### src/rtl/mdu_iter_pkg.sv
// Shared encodings for the iterative multiply/divide unit.
package mdu_iter_pkg;

    // Operation encodings carried on the op input.
    localparam logic [1:0] MDU_MULT  = 2'b00;
    localparam logic [1:0] MDU_MULTU = 2'b01;
    localparam logic [1:0] MDU_DIV   = 2'b10;
    localparam logic [1:0] MDU_DIVU  = 2'b11;

    // Existing single-bit flag constants used across the core.
    localparam logic VALID   = 1'b1;
    localparam logic INVALID = 1'b0;
    localparam logic ZERO    = 1'b0;

    // Sequencer states; exported on state_dbg.
    typedef enum logic [1:0] {
        IDLE = 2'd0,
        CALC = 2'd1,
        FIX  = 2'd2
    } mdu_state_e;

    // mult and div are the signed flavours (op[0] clear).
    function automatic logic is_signed_op(input logic [1:0] op);
        return ~op[0];
    endfunction

    // div and divu share the op[1] bit.
    function automatic logic is_div_op(input logic [1:0] op);
        return op[1];
    endfunction

endpackage

### src/rtl/mdu_hilo_reg.sv
// Architectural HI/LO storage. A finished operation writes both halves;
// mthi/mtlo writes land only while the unit is not busy.
module mdu_hilo_reg
    import mdu_iter_pkg::*;
#(
    parameter int WIDTH = 32
) (
    input  logic             clk,
    input  logic             rst,
    input  logic             busy,
    input  logic             whi,
    input  logic             wlo,
    input  logic [WIDTH-1:0] wdata,
    input  logic             res_we,
    input  logic [WIDTH-1:0] res_hi,
    input  logic [WIDTH-1:0] res_lo,
    output logic [WIDTH-1:0] hi,
    output logic [WIDTH-1:0] lo
);

    // Result write has priority; move-to writes are dropped while busy.
    always_ff @(posedge clk or negedge rst) begin
        if (!rst) begin
            hi <= '0;
            lo <= '0;
        end else if (res_we == VALID) begin
            hi <= res_hi;
            lo <= res_lo;
        end else if (!busy) begin
            if (whi) hi <= wdata;
            if (wlo) lo <= wdata;
        end
    end

endmodule

### src/rtl/mdu_iter.sv
// Iterative radix-2 multiply/divide unit for the EX stage.
// Handshake: start is taken only in IDLE when cancel is low; busy stays high
// through CALC and FIX; done pulses for one cycle once HI/LO hold the result,
// WIDTH+1 cycles after acceptance. cancel in CALC/FIX drops the operation.
module mdu_iter
    import mdu_iter_pkg::*;
#(
    parameter int WIDTH = 32
) (
    input  logic             clk,
    input  logic             rst,
    input  logic             start,
    input  logic [1:0]       op,
    input  logic [WIDTH-1:0] a,
    input  logic [WIDTH-1:0] b,
    input  logic             cancel,
    input  logic             whi,
    input  logic             wlo,
    input  logic [WIDTH-1:0] wdata,
    output logic             busy,
    output logic             done,
    output logic             div_by_zero,
    output logic [WIDTH-1:0] hi,
    output logic [WIDTH-1:0] lo,
    output logic [1:0]       state_dbg
);

    localparam int CW = $clog2(WIDTH + 1);
    localparam logic [CW-1:0] LAST = CW'(WIDTH - 1);

    mdu_state_e state_q, state_d;
    logic accept, step, commit;

    logic [CW-1:0]    cnt;
    logic [WIDTH-1:0] acc_hi, acc_lo, opnd;
    logic             is_div_q, neg_res_q, neg_rem_q, dz_q;
    logic             done_q, dbz_q;

    // Operand preparation: magnitudes and sign flags for signed ops.
    logic             sgn, a_neg, b_neg;
    logic [WIDTH-1:0] a_mag, b_mag;
    assign sgn   = is_signed_op(op);
    assign a_neg = sgn & a[WIDTH-1];
    assign b_neg = sgn & b[WIDTH-1];
    assign a_mag = a_neg ? -a : a;
    assign b_mag = b_neg ? -b : b;

    // Single-step arithmetic: shift-add multiply, restoring divide.
    logic [WIDTH:0]   mul_sum, div_shift;
    logic [WIDTH-1:0] div_diff;
    logic             div_ge;
    assign mul_sum   = {1'b0, acc_hi} + (acc_lo[0] ? {1'b0, opnd} : '0);
    assign div_shift = {acc_hi, acc_lo[WIDTH-1]};
    assign div_ge    = div_shift >= {1'b0, opnd};
    assign div_diff  = div_shift[WIDTH-1:0] - opnd;

    // Final sign correction; a zero divisor keeps an all-ones quotient and
    // the remainder magnitude re-signed by a, which restores a exactly.
    logic [2*WIDTH-1:0] prod, prod_fix;
    logic [WIDTH-1:0]   quo_fix, rem_fix, res_hi, res_lo;
    assign prod     = {acc_hi, acc_lo};
    assign prod_fix = neg_res_q ? -prod : prod;
    assign quo_fix  = dz_q ? '1 : (neg_res_q ? -acc_lo : acc_lo);
    assign rem_fix  = neg_rem_q ? -acc_hi : acc_hi;
    assign res_hi   = is_div_q ? rem_fix : prod_fix[2*WIDTH-1:WIDTH];
    assign res_lo   = is_div_q ? quo_fix : prod_fix[WIDTH-1:0];

    // State register.
    always_ff @(posedge clk or negedge rst) begin
        if (!rst) state_q <= IDLE;
        else      state_q <= state_d;
    end

    // Next-state and per-cycle control strobes.
    always_comb begin
        state_d = state_q;
        accept  = INVALID;
        step    = INVALID;
        commit  = INVALID;
        case (state_q)
            IDLE: begin
                if (start && !cancel) begin
                    accept  = VALID;
                    state_d = CALC;
                end
            end
            CALC: begin
                if (cancel) begin
                    state_d = IDLE;
                end else begin
                    step = VALID;
                    if (cnt == LAST) state_d = FIX;
                end
            end
            FIX: begin
                state_d = IDLE;
                if (!cancel) commit = VALID;
            end
            default: state_d = IDLE;
        endcase
    end

    // Datapath: latch operands at acceptance, then one radix-2 step per cycle.
    always_ff @(posedge clk or negedge rst) begin
        if (!rst) begin
            cnt       <= '0;
            acc_hi    <= '0;
            acc_lo    <= '0;
            opnd      <= '0;
            is_div_q  <= ZERO;
            neg_res_q <= ZERO;
            neg_rem_q <= ZERO;
            dz_q      <= ZERO;
        end else if (accept) begin
            cnt       <= '0;
            acc_hi    <= '0;
            acc_lo    <= a_mag;
            opnd      <= b_mag;
            is_div_q  <= is_div_op(op);
            neg_res_q <= a_neg ^ b_neg;
            neg_rem_q <= a_neg;
            dz_q      <= is_div_op(op) && (b == '0);
        end else if (step) begin
            cnt <= cnt + CW'(1);
            if (is_div_q) begin
                if (div_ge) begin
                    acc_hi <= div_diff;
                    acc_lo <= {acc_lo[WIDTH-2:0], 1'b1};
                end else begin
                    acc_hi <= div_shift[WIDTH-1:0];
                    acc_lo <= {acc_lo[WIDTH-2:0], 1'b0};
                end
            end else begin
                acc_hi <= mul_sum[WIDTH:1];
                acc_lo <= {mul_sum[0], acc_lo[WIDTH-1:1]};
            end
        end
    end

    // Completion status: done pulse and per-operation divide-by-zero flag.
    always_ff @(posedge clk or negedge rst) begin
        if (!rst) begin
            done_q <= ZERO;
            dbz_q  <= ZERO;
        end else begin
            done_q <= commit;
            if (accept)      dbz_q <= ZERO;
            else if (commit) dbz_q <= dz_q;
        end
    end

    assign busy        = (state_q != IDLE);
    assign done        = done_q;
    assign div_by_zero = dbz_q;
    assign state_dbg   = state_q;

    mdu_hilo_reg #(.WIDTH(WIDTH)) u_hilo (
        .clk    (clk),
        .rst    (rst),
        .busy   (busy),
        .whi    (whi),
        .wlo    (wlo),
        .wdata  (wdata),
        .res_we (commit),
        .res_hi (res_hi),
        .res_lo (res_lo),
        .hi     (hi),
        .lo     (lo)
    );

endmodule

### config.mk
export PLATFORM = asap7
export DESIGN_NAME = mdu_iter
export DESIGN_NICKNAME = d
export VERILOG_FILES = /design/src/rtl/mdu_iter_pkg.sv /design/src/rtl/mdu_hilo_reg.sv /design/src/rtl/mdu_iter.sv
export SDC_FILE = /design/constraint.sdc
export NUM_CORES = 1
export LEC_CHECK = 0
export ABC_CLOCK_PERIOD_IN_PS = 435
export BUFFER_PORTS_ARGS = -buffer_cell BUFx2_ASAP7_75t_R
export CORE_MARGIN = 1
export CORE_UTILIZATION = 50
export CORNER = BC
export DETAILED_ROUTE_END_ITERATION = 10
export GPL_TIMING_DRIVEN = 0
export PLACE_DENSITY_LB_ADDON = 0.12
export SYNTH_ARGS = -nofsm -noshare
export SYNTH_HDL_FRONTEND = slang
export SYNTH_SLANG_ARGS = --single-unit
### constraint.sdc
# times in ps, capacitances in fF
create_clock -name clk -period 435 [get_ports clk]
set_input_delay 21.75 -clock clk [delete_from_list [all_inputs] [get_ports clk]]
set_output_delay 21.75 -clock clk [all_outputs]
set_load 1 [all_outputs]
==> results of run 1 <==
## Yosys cell counts (23+ instances only)
library cell,instances,share of area [%]
AND2x2_ASAP7_75t_R,148,4.7
AOI21x1_ASAP7_75t_R,45,1.9
XOR2x2_ASAP7_75t_R,70,4.1
MAJx2_ASAP7_75t_R,28,1.3
OA211x2_ASAP7_75t_R,100,4.3
OAI21x1_ASAP7_75t_R,27,1.2
NOR2x1_ASAP7_75t_R,90,2.9
BUFx2_ASAP7_75t_R,180,4.8
OA21x2_ASAP7_75t_R,120,4.5
AND4x1_ASAP7_75t_R,48,1.8
AO21x1_ASAP7_75t_R,218,7.0
AO32x1_ASAP7_75t_R,41,1.8
OR2x2_ASAP7_75t_R,67,2.1
AND3x1_ASAP7_75t_R,103,3.3
AO221x1_ASAP7_75t_R,23,1.2
INVx1_ASAP7_75t_R,176,2.8
DFFASRHQNx1_ASAP7_75t_R,174,24
NAND2x1_ASAP7_75t_R,137,4.4
XNOR2x2_ASAP7_75t_R,190,11
OA22x2_ASAP7_75t_R,27,1.4
OR3x1_ASAP7_75t_R,71,2.3
## power breakdown
part | switching [mW] | internal, mW
clock | 0.320 | 0.409
combinational | 1.81 | 1.89
sequential | 0.137 | 0.730
## worst paths after layout
kind,to,slack (ps),depth (start not counted)
worst min register to register,cnt[1],52,2
worst min-delay path,u_hilo.lo[5],2,4
worst max register to register,acc_hi[29],-18,14
worst max-delay path,acc_hi[29],-18,14
min in group asynchronous,u_hilo.hi[19],4,5
max in group asynchronous,acc_lo[6],328,6
## through the flow
step           hold slack [ps]  total power [mW]  area [µm²]  utilization, %
6_report                 2.440             5.303       319.0           58.89
3_5_place_dp             33.61             4.496       299.0           55.20
5_1_grt                 0.2643             5.430       319.0           58.89
4_1_cts                0.02628             5.254       318.9           58.87
3_3_place_gp             41.40             4.477       298.4           55.08
2_1_floorplan            4.847             3.981       280.8               -
## registers in the layout, summed over array words and instances, names as in the netlist
| name | flops |
|---|---|
| dz_q | 1 |
| div_by_zero | 1 |
| u_hilo.lo | 32 |
| neg_res_q | 1 |
| cnt | 6 |
| opnd | 32 |
| neg_rem_q | 1 |
| is_div_q | 1 |
| state_dbg | 2 |
| acc_hi | 32 |
| done | 1 |
| u_hilo.hi | 32 |
| acc_lo | 32 |
## layer usage
| layer | wire length, µm | part of all wire (%) |
|---|---|---|
| M2 | 2965 | 35 |
| M3 | 4161 | 49 |
| M5 | 286 | 3.4 |
| M4 | 1118 | 13 |
| M6 | 2 | 0.023 |
| M7 | 0 | 0 |
## timing repair
action,in CTS,in global routing
hold endpoints to repair,159,2
pin swaps,1,1
setup buffers,1,1
setup endpoints to repair,9,1
hold buffers,152,2
gates cloned,0,0
resized for setup,5,0
## kinds of logic after synthesis
logic type / Yosys count
AOI/OAI and AO/OA: 674
xor gates and xnor gates: 260
adders and majority gates: 30
buffers and inverters: 356
DFF: 174
other: 1
and+or+nand+nor: 713
## critical path, stage by stage, from the launching register on
cell,delay [ps]
DFFASRHQNx1_ASAP7_75t_R,45
BUFx6f_ASAP7_75t_R,23
BUFx4f_ASAP7_75t_R,43
OR2x2_ASAP7_75t_R,23
FAx1_ASAP7_75t_R,33
OA211x2_ASAP7_75t_R,31
OA31x2_ASAP7_75t_R,25
OA211x2_ASAP7_75t_R,23
OA211x2_ASAP7_75t_R,24
OA211x2_ASAP7_75t_R,21
BUFx2_ASAP7_75t_R,21
AND3x1_ASAP7_75t_R,20
AO21x1_ASAP7_75t_R,13
AO211x2_ASAP7_75t_R,20
OA31x2_ASAP7_75t_R,21
## final cells by class
type,count,area (µm²)
Clock buffer,19,5.715
Buffer,176,12.95
Clock inverter,13,3.193
Tie cell,174,7.611
Inverter,176,7.698
Tap cell,172,5.016
Multi-Input combinational cell,1677,186.3
Sequential cell,174,65.96
Timing Repair Buffer,330,24.61
Fill cell,2972,222.7
## layout by cell type, fill, tap and decap left out, types with 3 or more instances in the layout
| master | instances |
|---|---|
| AO21x1_ASAP7_75t_R | 218 |
| AND5x1_ASAP7_75t_R | 13 |
| AO31x2_ASAP7_75t_R | 5 |
| AO22x1_ASAP7_75t_R | 17 |
| XOR2x2_ASAP7_75t_R | 70 |
| NOR2x1_ASAP7_75t_R | 90 |
| CKINVDCx6p67_ASAP7_75t_R | 4 |
| OR4x1_ASAP7_75t_R | 19 |
| INVx5_ASAP7_75t_R | 3 |
| AND3x1_ASAP7_75t_R | 103 |
| INVx1_ASAP7_75t_R | 176 |
| BUFx16f_ASAP7_75t_R | 18 |
| MAJx2_ASAP7_75t_R | 28 |
| AO222x2_ASAP7_75t_R | 9 |
| BUFx2_ASAP7_75t_R | 499 |
| NAND2x1_ASAP7_75t_R | 137 |
| AOI211x1_ASAP7_75t_R | 15 |
| AO221x1_ASAP7_75t_R | 23 |
| OR2x2_ASAP7_75t_R | 67 |
| NOR3x1_ASAP7_75t_R | 6 |
| OA211x2_ASAP7_75t_R | 100 |
| OR5x1_ASAP7_75t_R | 7 |
| OAI21x1_ASAP7_75t_R | 27 |
| OR3x1_ASAP7_75t_R | 71 |
| OAI22x1_ASAP7_75t_R | 10 |
| TIEHIx1_ASAP7_75t_R | 174 |
| OA21x2_ASAP7_75t_R | 120 |
| AOI21x1_ASAP7_75t_R | 45 |
| AOI22x1_ASAP7_75t_R | 4 |
| OA31x2_ASAP7_75t_R | 10 |
| OA22x2_ASAP7_75t_R | 27 |
| XNOR2x2_ASAP7_75t_R | 190 |
| AND2x2_ASAP7_75t_R | 148 |
| AND4x1_ASAP7_75t_R | 48 |
| DFFASRHQNx1_ASAP7_75t_R | 174 |
| AO32x1_ASAP7_75t_R | 41 |
==> results.rst, run 1 <==
.. list-table::
   :header-rows: 1

   * - Metric
     - Value
   * - Library cell used as clock root buffer
     - BUFx8_ASAP7_75t_R
   * - Cell area after synthesis
     - approximately 270 µm²
   * - Critical path required time
     - roughly 480 ps
   * - Clk sinks
     - 174
   * - Post-layout min period
     - 452.8 ps
   * - Transition time at the pin with the least slew margin
     - 148.1 ps
   * - CP max FO
     - 46
   * - Port buffer count
     - 172
   * - Max-Cap Viols
     - 0
   * - Endpoint type of the worst setup path
     - flop
   * - Die span in x
     - 25.37 µm
   * - First-pass GRT wire length
     - 12350 µm
   * - Critical path launch point
     - acc_lo[0]
   * - Global Route M2 Usage
     - 36.51%
   * - 1st-pass router iterations
     - 4
   * - Initial Utilization
     - 50.41%
   * - Largest net degree at the start of global routing
     - between 70 and 80
   * - Count of mapped cells out of synthesis
     - ~2200
   * - # IOs
     - 173
   * - Overflow after GRT
     - 0
   * - Final Max Slew Viols
     - 0
   * - Power per Cell Area
     - roughly 17000 nW/µm²
   * - CTS Buf Count
     - 17
   * - Row Count
     - 86
   * - Post-synthesis area per instance
     - between 0.1 and 0.15 µm²
   * - Detailed-route DRC error count
     - 0
   * - Floorplan die area
     - around 640 µm²
   * - Primary FF master, synth
     - DFFASRHQNx1_ASAP7_75t_R
   * - Area share of and/or/nand/nor cells after synthesis
     - approximately a quarter
   * - Ant diodes
     - 0
   * - Xor and xnor fraction of the mapped netlist area
     - between 10% and 20%
   * - Core outline area
     - 541.7 µm²
   * - Y dimension of the die
     - between 20 and 30 µm
   * - Count of placed standard cells in the final layout, fillers left out
     - about 2900
   * - Upper clock frequency limit
     - 2.209 GHz
   * - DP Cell Count
     - 2727
   * - Buffer levels on the longest clock path
     - 2
   * - Static Leak
     - roughly 200 nW
   * - Compound-Gate Fraction of Synth Area
     - about 28%
   * - Post-synth ARST share
     - 100.0%
   * - Worst slew margin relative to its limit
     - 53.71%
   * - Critical path launch point type
     - flop
   * - Setup Skew
     - roughly 9 ps
   * - P&R area growth vs syn
     - 16.82%
   * - Clock slew seen by the registers of the worst setup and hold paths
     - roughly 12 ps
   * - Clock tree from TritonCTS
     - done
   * - Cell variety after synth
     - 39
   * - M4 Resource Use GR
     - under 10%
   * - Hold Fails Final Rpt
     - 0
   * - Critical path arrival
     - 502 ps
   * - Tcrit/Tclk final
     - 104.1%
   * - Clock latency on the worst-skew pair
     - approximately 67 ps
   * - Number of synthesis warnings
     - 1
   * - Sum Neg Setup Slack
     - -20.39 ps
   * - Detailed-placement wirelength estimate
     - just under 7000 µm
   * - Ratio of cells with drive above 1 in the final layout
     - between 40% and 50%
   * - Worst IR Drop VDD
     - about 4.6 mV
   * - Arithmetic-cell share of the synthesized area counting full adders, half adders and majority gates
     - around 1.5%
   * - Final WS setup
     - -17.78 ps
   * - Number of vias after detailed routing
     - between 20000 and 25000
   * - Violations in the final reports
     - setup timing
   * - Busiest grt layer
     - M2
   * - Number of DRC markers in iteration 0
     - 617
   * - Via count of the first global-routing pass
     - between 20000 and 25000
   * - Number of H-tree levels
     - 4
   * - Seq/Total Area, Yosys
     - between 20 and 25%
   * - Final Wtd Congestion
     - about 0.67
   * - Launch point of the worst reg-to-reg path
     - acc_lo[0]
   * - Global-route usage over all layers
     - around 16%
   * - Final setup violation count
     - 2
   * - Unrepaired setup endpoints after global routing
     - false
   * - Average routed wire per standard cell
     - 2.931 µm
   * - Post-placement worst setup slack
     - -59.04 ps
   * - Seq cells post-synth
     - 174
   * - Hold Startpoint
     - wdata[5]
   * - M3 usage
     - between 30% and 40%
   * - Total length of routed wires
     - ~8500 µm
   * - Class of the most critical hold timing path
     - in2reg
   * - Post-detailed-route via-to-cell ratio
     - approximately 8.3
   * - Post-DRT Antenna Nets
     - 0
   * - Final Net Count
     - between 2000 and 3000
   * - Path type of the worst setup path
     - reg2reg
   * - Status
     - finished, violations left
   * - Main combinational cell family by area after synthesis
     - compound AO/OA/AOI/OAI gates
No activity file was read; power rests on OpenSTA's default activity.
==> inputs of run 2 (changes only) <==
--- a/config.mk
+++ b/config.mk
@@ -8,7 +8,7 @@
 export ABC_CLOCK_PERIOD_IN_PS = 435
 export BUFFER_PORTS_ARGS = -buffer_cell BUFx2_ASAP7_75t_R
 export CORE_MARGIN = 1
-export CORE_UTILIZATION = 50
+export CORE_UTILIZATION = 40
 export CORNER = BC
 export DETAILED_ROUTE_END_ITERATION = 10
 export GPL_TIMING_DRIVEN = 0
==> constraint.sdc (replaced) <==
# times in ps, capacitances in fF
create_clock -name clk -period 435 [get_ports clk]
set_input_delay 87 -clock clk [delete_from_list [all_inputs] [get_ports clk]]
set_output_delay 87 -clock clk [all_outputs]
set_load 1 [all_outputs]
==> results.rst, run 2 (same netlist as run 1, synthesis figures left out) <==
.. list-table::
   :header-rows: 1

   * - Metric
     - Value
   * - Global-route usage over all layers
     - 13.19% (-2.5 points)
   * - Final setup violation count
     - 0 (-2)
   * - Fin Hold WS
     - 29.71 ps (+27.27 ps)
   * - Initial Utilization
     - 40.39% (-10 points)
   * - Critical path buffers and inverters
     - 3 (unchanged)
   * - Path type of the worst setup path
     - reg2reg
   * - Final WS setup
     - 14.51 ps (+32.30 ps)
   * - Buffer levels on the longest clock path
     - 2 (unchanged)
   * - Final Max Slew Viols
     - 0 (unchanged)
   * - Final Instance Area
     - 310.4 µm² (-2.7%)
   * - Library cell used as clock root buffer
     - BUFx8_ASAP7_75t_R
   * - Most common library cell in the layout ignoring fill and taps
     - BUFx2_ASAP7_75t_R
   * - Core outline area
     - 676.0 µm² (+25%)
   * - CTS Buf Count
     - 17 (unchanged)
   * - Transition time at the pin with the least slew margin
     - 186.7 ps (+38.55 ps)
   * - Clock latency on the worst-skew pair
     - 66 ps (about the same)
   * - Final Wtd Congestion
     - 0.6270 (-6.1%)
   * - Setup Skew
     - 7.910 ps (-1.117 ps)
   * - Ratio of cells with drive above 1 in the final layout
     - 44.99% (-3.1 points)
   * - Detailed-route DRC error count
     - 0 (unchanged)
   * - Y dimension of the die
     - 28.13 µm (+11%)
   * - Number of vias after detailed routing
     - 23333 (-3.1%)
   * - Family with the most delay on the worst path
     - compound AO/OA/AOI/OAI gates
   * - Via count of the first global-routing pass
     - 19978 (-4.7%)
   * - Average routed wire per standard cell
     - 3.156 µm (+7.7%)
   * - Critical path required time
     - 481 ps (-3 ps)
   * - Clk sinks
     - 174 (unchanged)
   * - Floorplan die area
     - 791.2 µm² (+23%)
   * - Unrepaired setup endpoints after global routing
     - false
   * - Static Leak
     - 193.6 nW (-3.3%)
   * - Critical path launch point type
     - flop
   * - Power after layout
     - 5.306 mW (about the same)
   * - Upper clock frequency limit
     - 2.378 GHz (+7.7%)
   * - Worst IR Drop VDD
     - 5.703 mV (+25%)
   * - Hold Fails Final Rpt
     - 0 (unchanged)
   * - Cell area after placement
     - 301.4 µm² (+0.78%)
   * - Critical Path Max Stage Delay
     - 46 ps (about the same)
   * - Class of the most critical hold timing path
     - in2async
   * - Critical Path, Cell by Cell
     - BUFx4f, BUFx3, OR2x2, FAx1, OA211x2, OA31x2, OA211x2, OA211x2, OA211x2, BUFx2, AND3x1, AO21x1, AO211x2, OA31x2
   * - P&R area growth vs syn
     - 13.65%
   * - First-pass GRT wire length
     - 12610 µm (+2.1%)
   * - CP most frequent cell
     - OA211x2_ASAP7_75t_R
   * - DP Cell Count
     - 2797 (+2.6%)
   * - Ant diodes
     - 0 (unchanged)
   * - # IOs
     - 173 (unchanged)
   * - Worst slew margin relative to its limit
     - 41.66% (-12 points)
   * - Row Count
     - 96 (+12%)
   * - Power per Cell Area
     - 17100 nW/µm² (+2.9%)
   * - Count of placed standard cells in the final layout, fillers left out
     - 2826 (-2.9%)
   * - Port buffer count
     - 172 (unchanged)
   * - Largest net degree at the start of global routing
     - 63 (-15%)
   * - Number of DRC markers in iteration 0
     - 527 (-15%)
   * - Clock tree from TritonCTS
     - done
   * - Final Net Count
     - 2678 (-5.4%)
   * - Max-Cap Viols
     - 0 (unchanged)
   * - Critical-path top delay cell
     - DFFASRHQNx1_ASAP7_75t_R
   * - Endpoint type of the worst setup path
     - flop
   * - Number of H-tree levels
     - 4 (unchanged)
   * - Total length of routed wires
     - 8918 µm (+4.5%)
   * - Overflow after GRT
     - 0 (unchanged)
   * - Detailed-placement wirelength estimate
     - 7254 µm (+7.3%)
   * - Die span in x
     - 28.13 µm (+11%)
   * - 1st-pass router iterations
     - 4 (unchanged)
   * - Post-detailed-route via-to-cell ratio
     - 8.257 (-0.15%)
   * - Clock slew seen by the registers of the worst setup and hold paths
     - 14 ps (+2 ps)
   * - Commonest non-fill, non-tap cells in the layout
     - BUFx2_ASAP7_75t_R, AO21x1_ASAP7_75t_R, XNOR2x2_ASAP7_75t_R
   * - Post-placement worst setup slack
     - -64.26 ps (-5.226 ps)
   * - Critical path arrival
     - 466 ps (-36 ps)
   * - CP max FO
     - 46 (unchanged)
   * - Post-DRT Antenna Nets
     - 0 (unchanged)
   * - Post-layout min period
     - 420.5 ps (-32.30 ps)
   * - Tcrit/Tclk final
     - 96.66% (-7.4 points)
   * - Status
     - completed
run 2: changes by cell type in the layout (fill, tap and decap cells not counted):
cell	previous run	this run
INVx4_ASAP7_75t_R	2	0
BUFx16f_ASAP7_75t_R	18	19
INVx11_ASAP7_75t_R	0	1
CKINVDCx6p67_ASAP7_75t_R	4	3
CKINVDCx8_ASAP7_75t_R	2	1
BUFx8_ASAP7_75t_R	2	1
BUFx2_ASAP7_75t_R	499	345
BUFx6f_ASAP7_75t_R	1	0
INVx3_ASAP7_75t_R	0	1
CKINVDCx10_ASAP7_75t_R	1	4
BUFx12_ASAP7_75t_R	1	0
CKINVDCx5p33_ASAP7_75t_R	1	2
run 2: worst paths after layout:
| check | to | slack [ps] | from | cells past startpoint |
|---|---|---|---|---|
| setup / recovery | acc_hi[29] | 15 | acc_lo[0] | 14 |
| hold / removal | u_hilo.lo[12] | 30 | rst | 1 |
| setup reg to reg | acc_hi[29] | 15 | acc_lo[0] | 14 |
| hold reg to reg | u_hilo.lo[27] | 50 | u_hilo.lo[27] | 2 |
| max in group asynchronous | acc_hi[15] | 267 | rst | 3 |
| min in group clk | opnd[25] | 39 | b[25] | 3 |
run 2: timing repair:
action / in CTS / in global routing
endpoints found under the setup margin: 9 / 0
endpoints found under the hold margin: 0 / 0
gates resized for setup: 1 / 0
setup buffers: 1 / 0
hold buffers: 0 / 0
run 2: routing by layer:
layer	wire length [µm]	track usage, %	part of all wire, %	vias to the layer above
M1	-	-	-	8257
M2	3572	32.87	40	13163
M3	4108	25.29	46	1735
M4	1027	3.805	12	174
M5	195	2.485	2.2	2
M6	0	0.007766	0	2
M7	13	0.1684	0.15	-
run 2: final cells by class:
class | instances | area, µm²
fill | 3704 | 365.7
multi-input combinational | 1677 | 186.3
sequential | 174 | 65.96
timing repair buffer | 176 | 13.62
buffer | 176 | 12.89
inverter | 176 | 7.698
tie | 174 | 7.611
tap | 241 | 7.028
clock buffer | 17 | 5.307
clock inverter | 15 | 3.980
run 2: worst register-to-register path: stages, from the launching register on:
cell and delay (ps):
DFFASRHQNx1_ASAP7_75t_R 46, BUFx4f_ASAP7_75t_R 42, BUFx3_ASAP7_75t_R 38, OR2x2_ASAP7_75t_R 28
FAx1_ASAP7_75t_R 31, OA211x2_ASAP7_75t_R 31, OA31x2_ASAP7_75t_R 26, OA211x2_ASAP7_75t_R 23
OA211x2_ASAP7_75t_R 24, OA211x2_ASAP7_75t_R 22, BUFx2_ASAP7_75t_R 21, AND3x1_ASAP7_75t_R 21
AO21x1_ASAP7_75t_R 13, AO211x2_ASAP7_75t_R 20, OA31x2_ASAP7_75t_R 21
run 2: through the flow:
stage                     TNS [ps]  utilization, %
final                            0           45.91
after global placement      -363.8           44.43
after detailed placement    -333.2           44.58
after floorplan                  0               -
after CTS                        0           45.91
after global routing             0           45.91
run 2: report_power, final:
group	leakage, nW	switching, mW	total [mW]	internal [mW]
Combinational	166	1.83	3.70	1.87
Clock	7.20	0.343	0.736	0.393
Sequential	20.0	0.138	0.868	0.730
==> inputs of run 3 (changes only) <==
--- a/config.mk
+++ b/config.mk
@@ -15,4 +15,6 @@
 export PLACE_DENSITY_LB_ADDON = 0.12
 export SYNTH_ARGS = -nofsm -noshare
 export SYNTH_HDL_FRONTEND = slang
+export SYNTH_HIERARCHICAL = 1
+export SYNTH_MINIMUM_KEEP_SIZE = 0
 export SYNTH_SLANG_ARGS = --single-unit
==> results.rst, run 3 <==
.. list-table::
   :header-rows: 1

   * - Metric
     - Value
   * - Status
     - completed
   * - Critical Path, Cell by Cell
     - BUFx6f, BUFx12f, OR3x1, FAx1, INVx1, OR4x1, OA21x2, AO31x2, AO221x2, OA22x2, OA31x2, OA31x2, XNOR2x2, AO32x1, AO21x1
   * - Sequential Power Share
     - 16.2% (-0.2 points)
   * - Number of DRC markers in iteration 0
     - 584 (+11%)
   * - Final Wtd Congestion
     - 0.6189 (-1.3%)
   * - Clk network pwr share
     - 12.9% (-1.0 points)
   * - Initial Utilization
     - 40.48% (+0.090 points)
   * - 1st-pass router iterations
     - 4 (unchanged)
   * - R2R Path End
     - acc_hi[23]
   * - Unrepaired setup endpoints after global routing
     - false
   * - Critical Path Max Stage Delay
     - 49 ps (+3 ps)
   * - Critical-path top delay cell
     - DFFASRHQNx1_ASAP7_75t_R
   * - Port buffer count
     - 172 (unchanged)
   * - Largest net degree at the start of global routing
     - 73 (+16%)
   * - Number of vias after detailed routing
     - 24113 (+3.3%)
   * - Overflow after GRT
     - 0 (unchanged)
   * - Share of total power consumed by net switching
     - 43.68% (about the same)
   * - Cell area after synthesis
     - 280.0 µm² (+2.5%)
   * - Buffer levels on the longest clock path
     - 2 (unchanged)
   * - Clock tree from TritonCTS
     - done
   * - Total length of routed M3 wires
     - 4341 µm (+5.7%)
   * - Final Max Slew Viols
     - 0 (unchanged)
   * - P&R area growth vs syn
     - 13.09%
   * - Critical path required time
     - 482 ps (about the same)
   * - Post-layout min period
     - 427.0 ps (+6.498 ps)
   * - Post-DRT Antenna Nets
     - 0 (unchanged)
   * - Final Net Count
     - 2728 (+1.9%)
   * - Transition time at the pin with the least slew margin
     - 140.5 ps (-46.20 ps)
   * - Core outline area
     - 691.6 µm² (+2.3%)
   * - Routed wire length on M4
     - 923 µm (-10%)
   * - Clk sinks
     - 174 (unchanged)
   * - Ratio of cells with drive above 1 in the final layout
     - 44.17% (-0.82 points)
   * - Endpoint type of the worst setup path
     - flop
   * - Floorplan die area
     - 809.7 µm² (+2.3%)
   * - Post-detailed-route via-to-cell ratio
     - 8.378 (+1.5%)
   * - Post-synth ARST share
     - 100.0% (unchanged)
   * - Power after layout
     - 5.457 mW (+2.9%)
   * - Critical path arrival
     - 474 ps (+7 ps)
   * - Launch point of the worst reg-to-reg path
     - acc_lo[0]
   * - Max-Cap Viols
     - 0 (unchanged)
   * - Path type of the worst setup path
     - reg2reg
   * - Detailed-route DRC error count
     - 0 (unchanged)
   * - Critical path launch point type
     - flop
   * - CTS Buf Count
     - 17 (unchanged)
   * - Logic depth of the worst register-to-register path
     - 15 (+1)
   * - CP most frequent cell
     - OA31x2_ASAP7_75t_R
   * - Comb power frac
     - 70.9% (+1.1 points)
   * - Final Instance Area
     - 316.6 µm² (+2.0%)
   * - Cell taking the most area after synthesis
     - DFFASRHQNx1_ASAP7_75t_R
   * - CP max FO
     - 22 (-52%)
   * - Power per Cell Area
     - 17240 nW/µm² (+0.82%)
   * - Upper clock frequency limit
     - 2.342 GHz (-1.5%)
   * - Post-synth top cells
     - INVx1_ASAP7_75t_R, XNOR2x2_ASAP7_75t_R, BUFx2_ASAP7_75t_R
   * - Most common library cell in the layout ignoring fill and taps
     - BUFx2_ASAP7_75t_R
   * - Total length of routed wires
     - 9072 µm (+1.7%)
   * - Primary FF master, synth
     - DFFASRHQNx1_ASAP7_75t_R
   * - Share of the synthesized area in the top cell type
     - 23.56% (-0.59 points)
   * - Hold Fails Final Rpt
     - 0 (unchanged)
   * - Detailed-placement wirelength estimate
     - 7167 µm (-1.2%)
   * - Number of H-tree levels
     - 4 (unchanged)
   * - Cell types with the largest area share after synthesis
     - DFFASRHQNx1_ASAP7_75t_R, XNOR2x2_ASAP7_75t_R, AO21x1_ASAP7_75t_R
   * - Via count of the first global-routing pass
     - 20601 (+3.1%)
   * - Class of the most critical hold timing path
     - in2async
   * - Core Util, Final
     - 45.78% (-0.12 points)
   * - Worst IR Drop VDD
     - 6.744 mV (+18%)
   * - Tcrit/Tclk final
     - 98.16% (+1.5 points)
   * - Setup Skew
     - 9.133 ps (+1.222 ps)
   * - Ant diodes
     - 0 (unchanged)
   * - DRT M2 WL
     - 3641 µm (+1.9%)
   * - Net switching power of the design
     - 2.384 mW (+3.0%)
   * - Internal Pwr Total
     - 3.074 mW (+2.8%)
   * - Global-route usage over all layers
     - 13.24% (+0.056 points)
   * - Count of mapped cells out of synthesis
     - 2252 (+2.0%)
   * - Average routed wire per standard cell
     - 3.152 µm (-0.11%)
   * - Final setup violation count
     - 0 (unchanged)
   * - Clock slew seen by the registers of the worst setup and hold paths
     - 15 ps (about the same)
   * - Die span in x
     - 28.46 µm (+1.2%)
   * - Family with the most delay on the worst path
     - compound AO/OA/AOI/OAI gates
   * - Most used standard cell by instance count after synthesis
     - INVx1_ASAP7_75t_R
   * - Post-synthesis area per instance
     - 0.1243 µm² (+0.52%)
   * - Seq cells post-synth
     - 174 (unchanged)
   * - Cell variety after synth
     - 44 (+13%)
   * - Library cell used as clock root buffer
     - BUFx8_ASAP7_75t_R
   * - Worst slew margin relative to its limit
     - 56.10% (+14 points)
   * - Row Count
     - 97 (+1.0%)
   * - # IOs
     - 173 (unchanged)
   * - First-pass GRT wire length
     - 12920 µm (+2.5%)
   * - Critical path buffers and inverters
     - 3 (unchanged)
   * - Cell area after placement
     - 308.8 µm² (+2.5%)
   * - Commonest non-fill, non-tap cells in the layout
     - BUFx2_ASAP7_75t_R, INVx1_ASAP7_75t_R, XNOR2x2_ASAP7_75t_R
   * - Seq/Total Area, Yosys
     - 23.56% (-0.59 points)
   * - Static Leak
     - 195.2 nW (+0.81%)
   * - Clock latency on the worst-skew pair
     - 68 ps (+2 ps)
   * - Y dimension of the die
     - 28.46 µm (+1.2%)
   * - Number of synthesis warnings
     - 33 (+32)
   * - Worst reg2reg setup slack
     - 8 ps (-6 ps)
-- run 3: cell count changes after synthesis, sizes merged, moves of 25 or more --
cell    delta
AOI221    +64
AO32      -25
AO21      -53
AND2      -35
XOR2      -29
INV       +61
-- run 3: kinds of logic (layout without fill, tap and decap cells) --
family          Yosys count  in the layout  synth area share (%)
xor+xnor                248            248                 14.21
flops                   174            174                 23.56
simple gates            698            698                 22.73
compound gates          655            655                 28.40
buf+inv                 435            646                 9.155
fa+ha+maj                40             40                 1.927
other cells               2            174               0.03125
-- run 3: worst reg2reg max path, stage by stage, from the launching register on --
cell and delay (ps):
DFFASRHQNx1_ASAP7_75t_R 49, BUFx6f_ASAP7_75t_R 19, BUFx12f_ASAP7_75t_R 19, OR3x1_ASAP7_75t_R 57, FAx1_ASAP7_75t_R 27, INVx1_ASAP7_75t_R 20, OR4x1_ASAP7_75t_R 29, OA21x2_ASAP7_75t_R 17
AO31x2_ASAP7_75t_R 18, AO221x2_ASAP7_75t_R 30, OA22x2_ASAP7_75t_R 27, OA31x2_ASAP7_75t_R 24, OA31x2_ASAP7_75t_R 20, XNOR2x2_ASAP7_75t_R 21, AO32x1_ASAP7_75t_R 18, AO21x1_ASAP7_75t_R 14
-- run 3: power by group through the flow --
stage	Sequential (mW)	Clock, mW	Combinational, mW
floorplan	0.865	0	3.27
global placement	0.898	0	3.81
detailed placement	0.894	0	3.83
CTS	0.881	0.710	3.84
global route	0.892	0.727	3.98
finish	0.884	0.706	3.87
-- run 3: metrics by stage --
| step | setup TNS, ps | worst slack (ps) | instances | hold slack [ps] |
|---|---|---|---|---|
| CTS | 0 | 2.284 | 2877 | 28.00 |
| global route | 0 | 2.330 | 2878 | 27.96 |
| detailed placement | -778.5 | -72.68 | 2841 | 40.64 |
| global placement | -783.4 | -74.40 | 2839 | 41.02 |
| finish | 0 | 8.016 | 2878 | 27.74 |
| floorplan | 0 | 0.9709 | 2424 | 38.83 |
-- run 3: layer usage --
layer	track usage [%]	part of all wire, %
M2	33.09	40
M3	26.36	48
M4	2.895	10
M5	2.169	1.8
M6	0	0
M7	0	0
-- run 3: worst max path at each step --
stage                   start    endpoint  slack [ps]  cells after the start
global route        acc_lo[0]  acc_hi[29]           2                     15
finish              acc_lo[0]  acc_hi[23]           8                     15
CTS                 acc_lo[0]  acc_hi[29]           2                     16
global placement    acc_lo[0]  acc_hi[29]         -74                     20
detailed placement  acc_lo[0]  acc_hi[29]         -73                     20
floorplan           acc_lo[0]  acc_hi[23]           1                     20
-- run 3: final cells by class --
class,instances,area (µm²)
multi-input cells,1641,188.3
well taps,243,7.086
repair buffers,184,14.10
tie cells,174,7.611
clock inverters,13,2.464
flip-flops and latches,174,65.96
inverters,237,10.42
plain buffers,193,15.10
clock buffers,19,5.555
fillers,3724,375.0
-- run 3: timing repair --
item / in CTS / in global routing
hold buffers: 0 / 0
gates cloned: 1 / 0
gates resized for setup: 2 / 0
endpoints found under the setup margin: 11 / 6
setup buffers: 6 / 3
pin swaps: 5 / 3
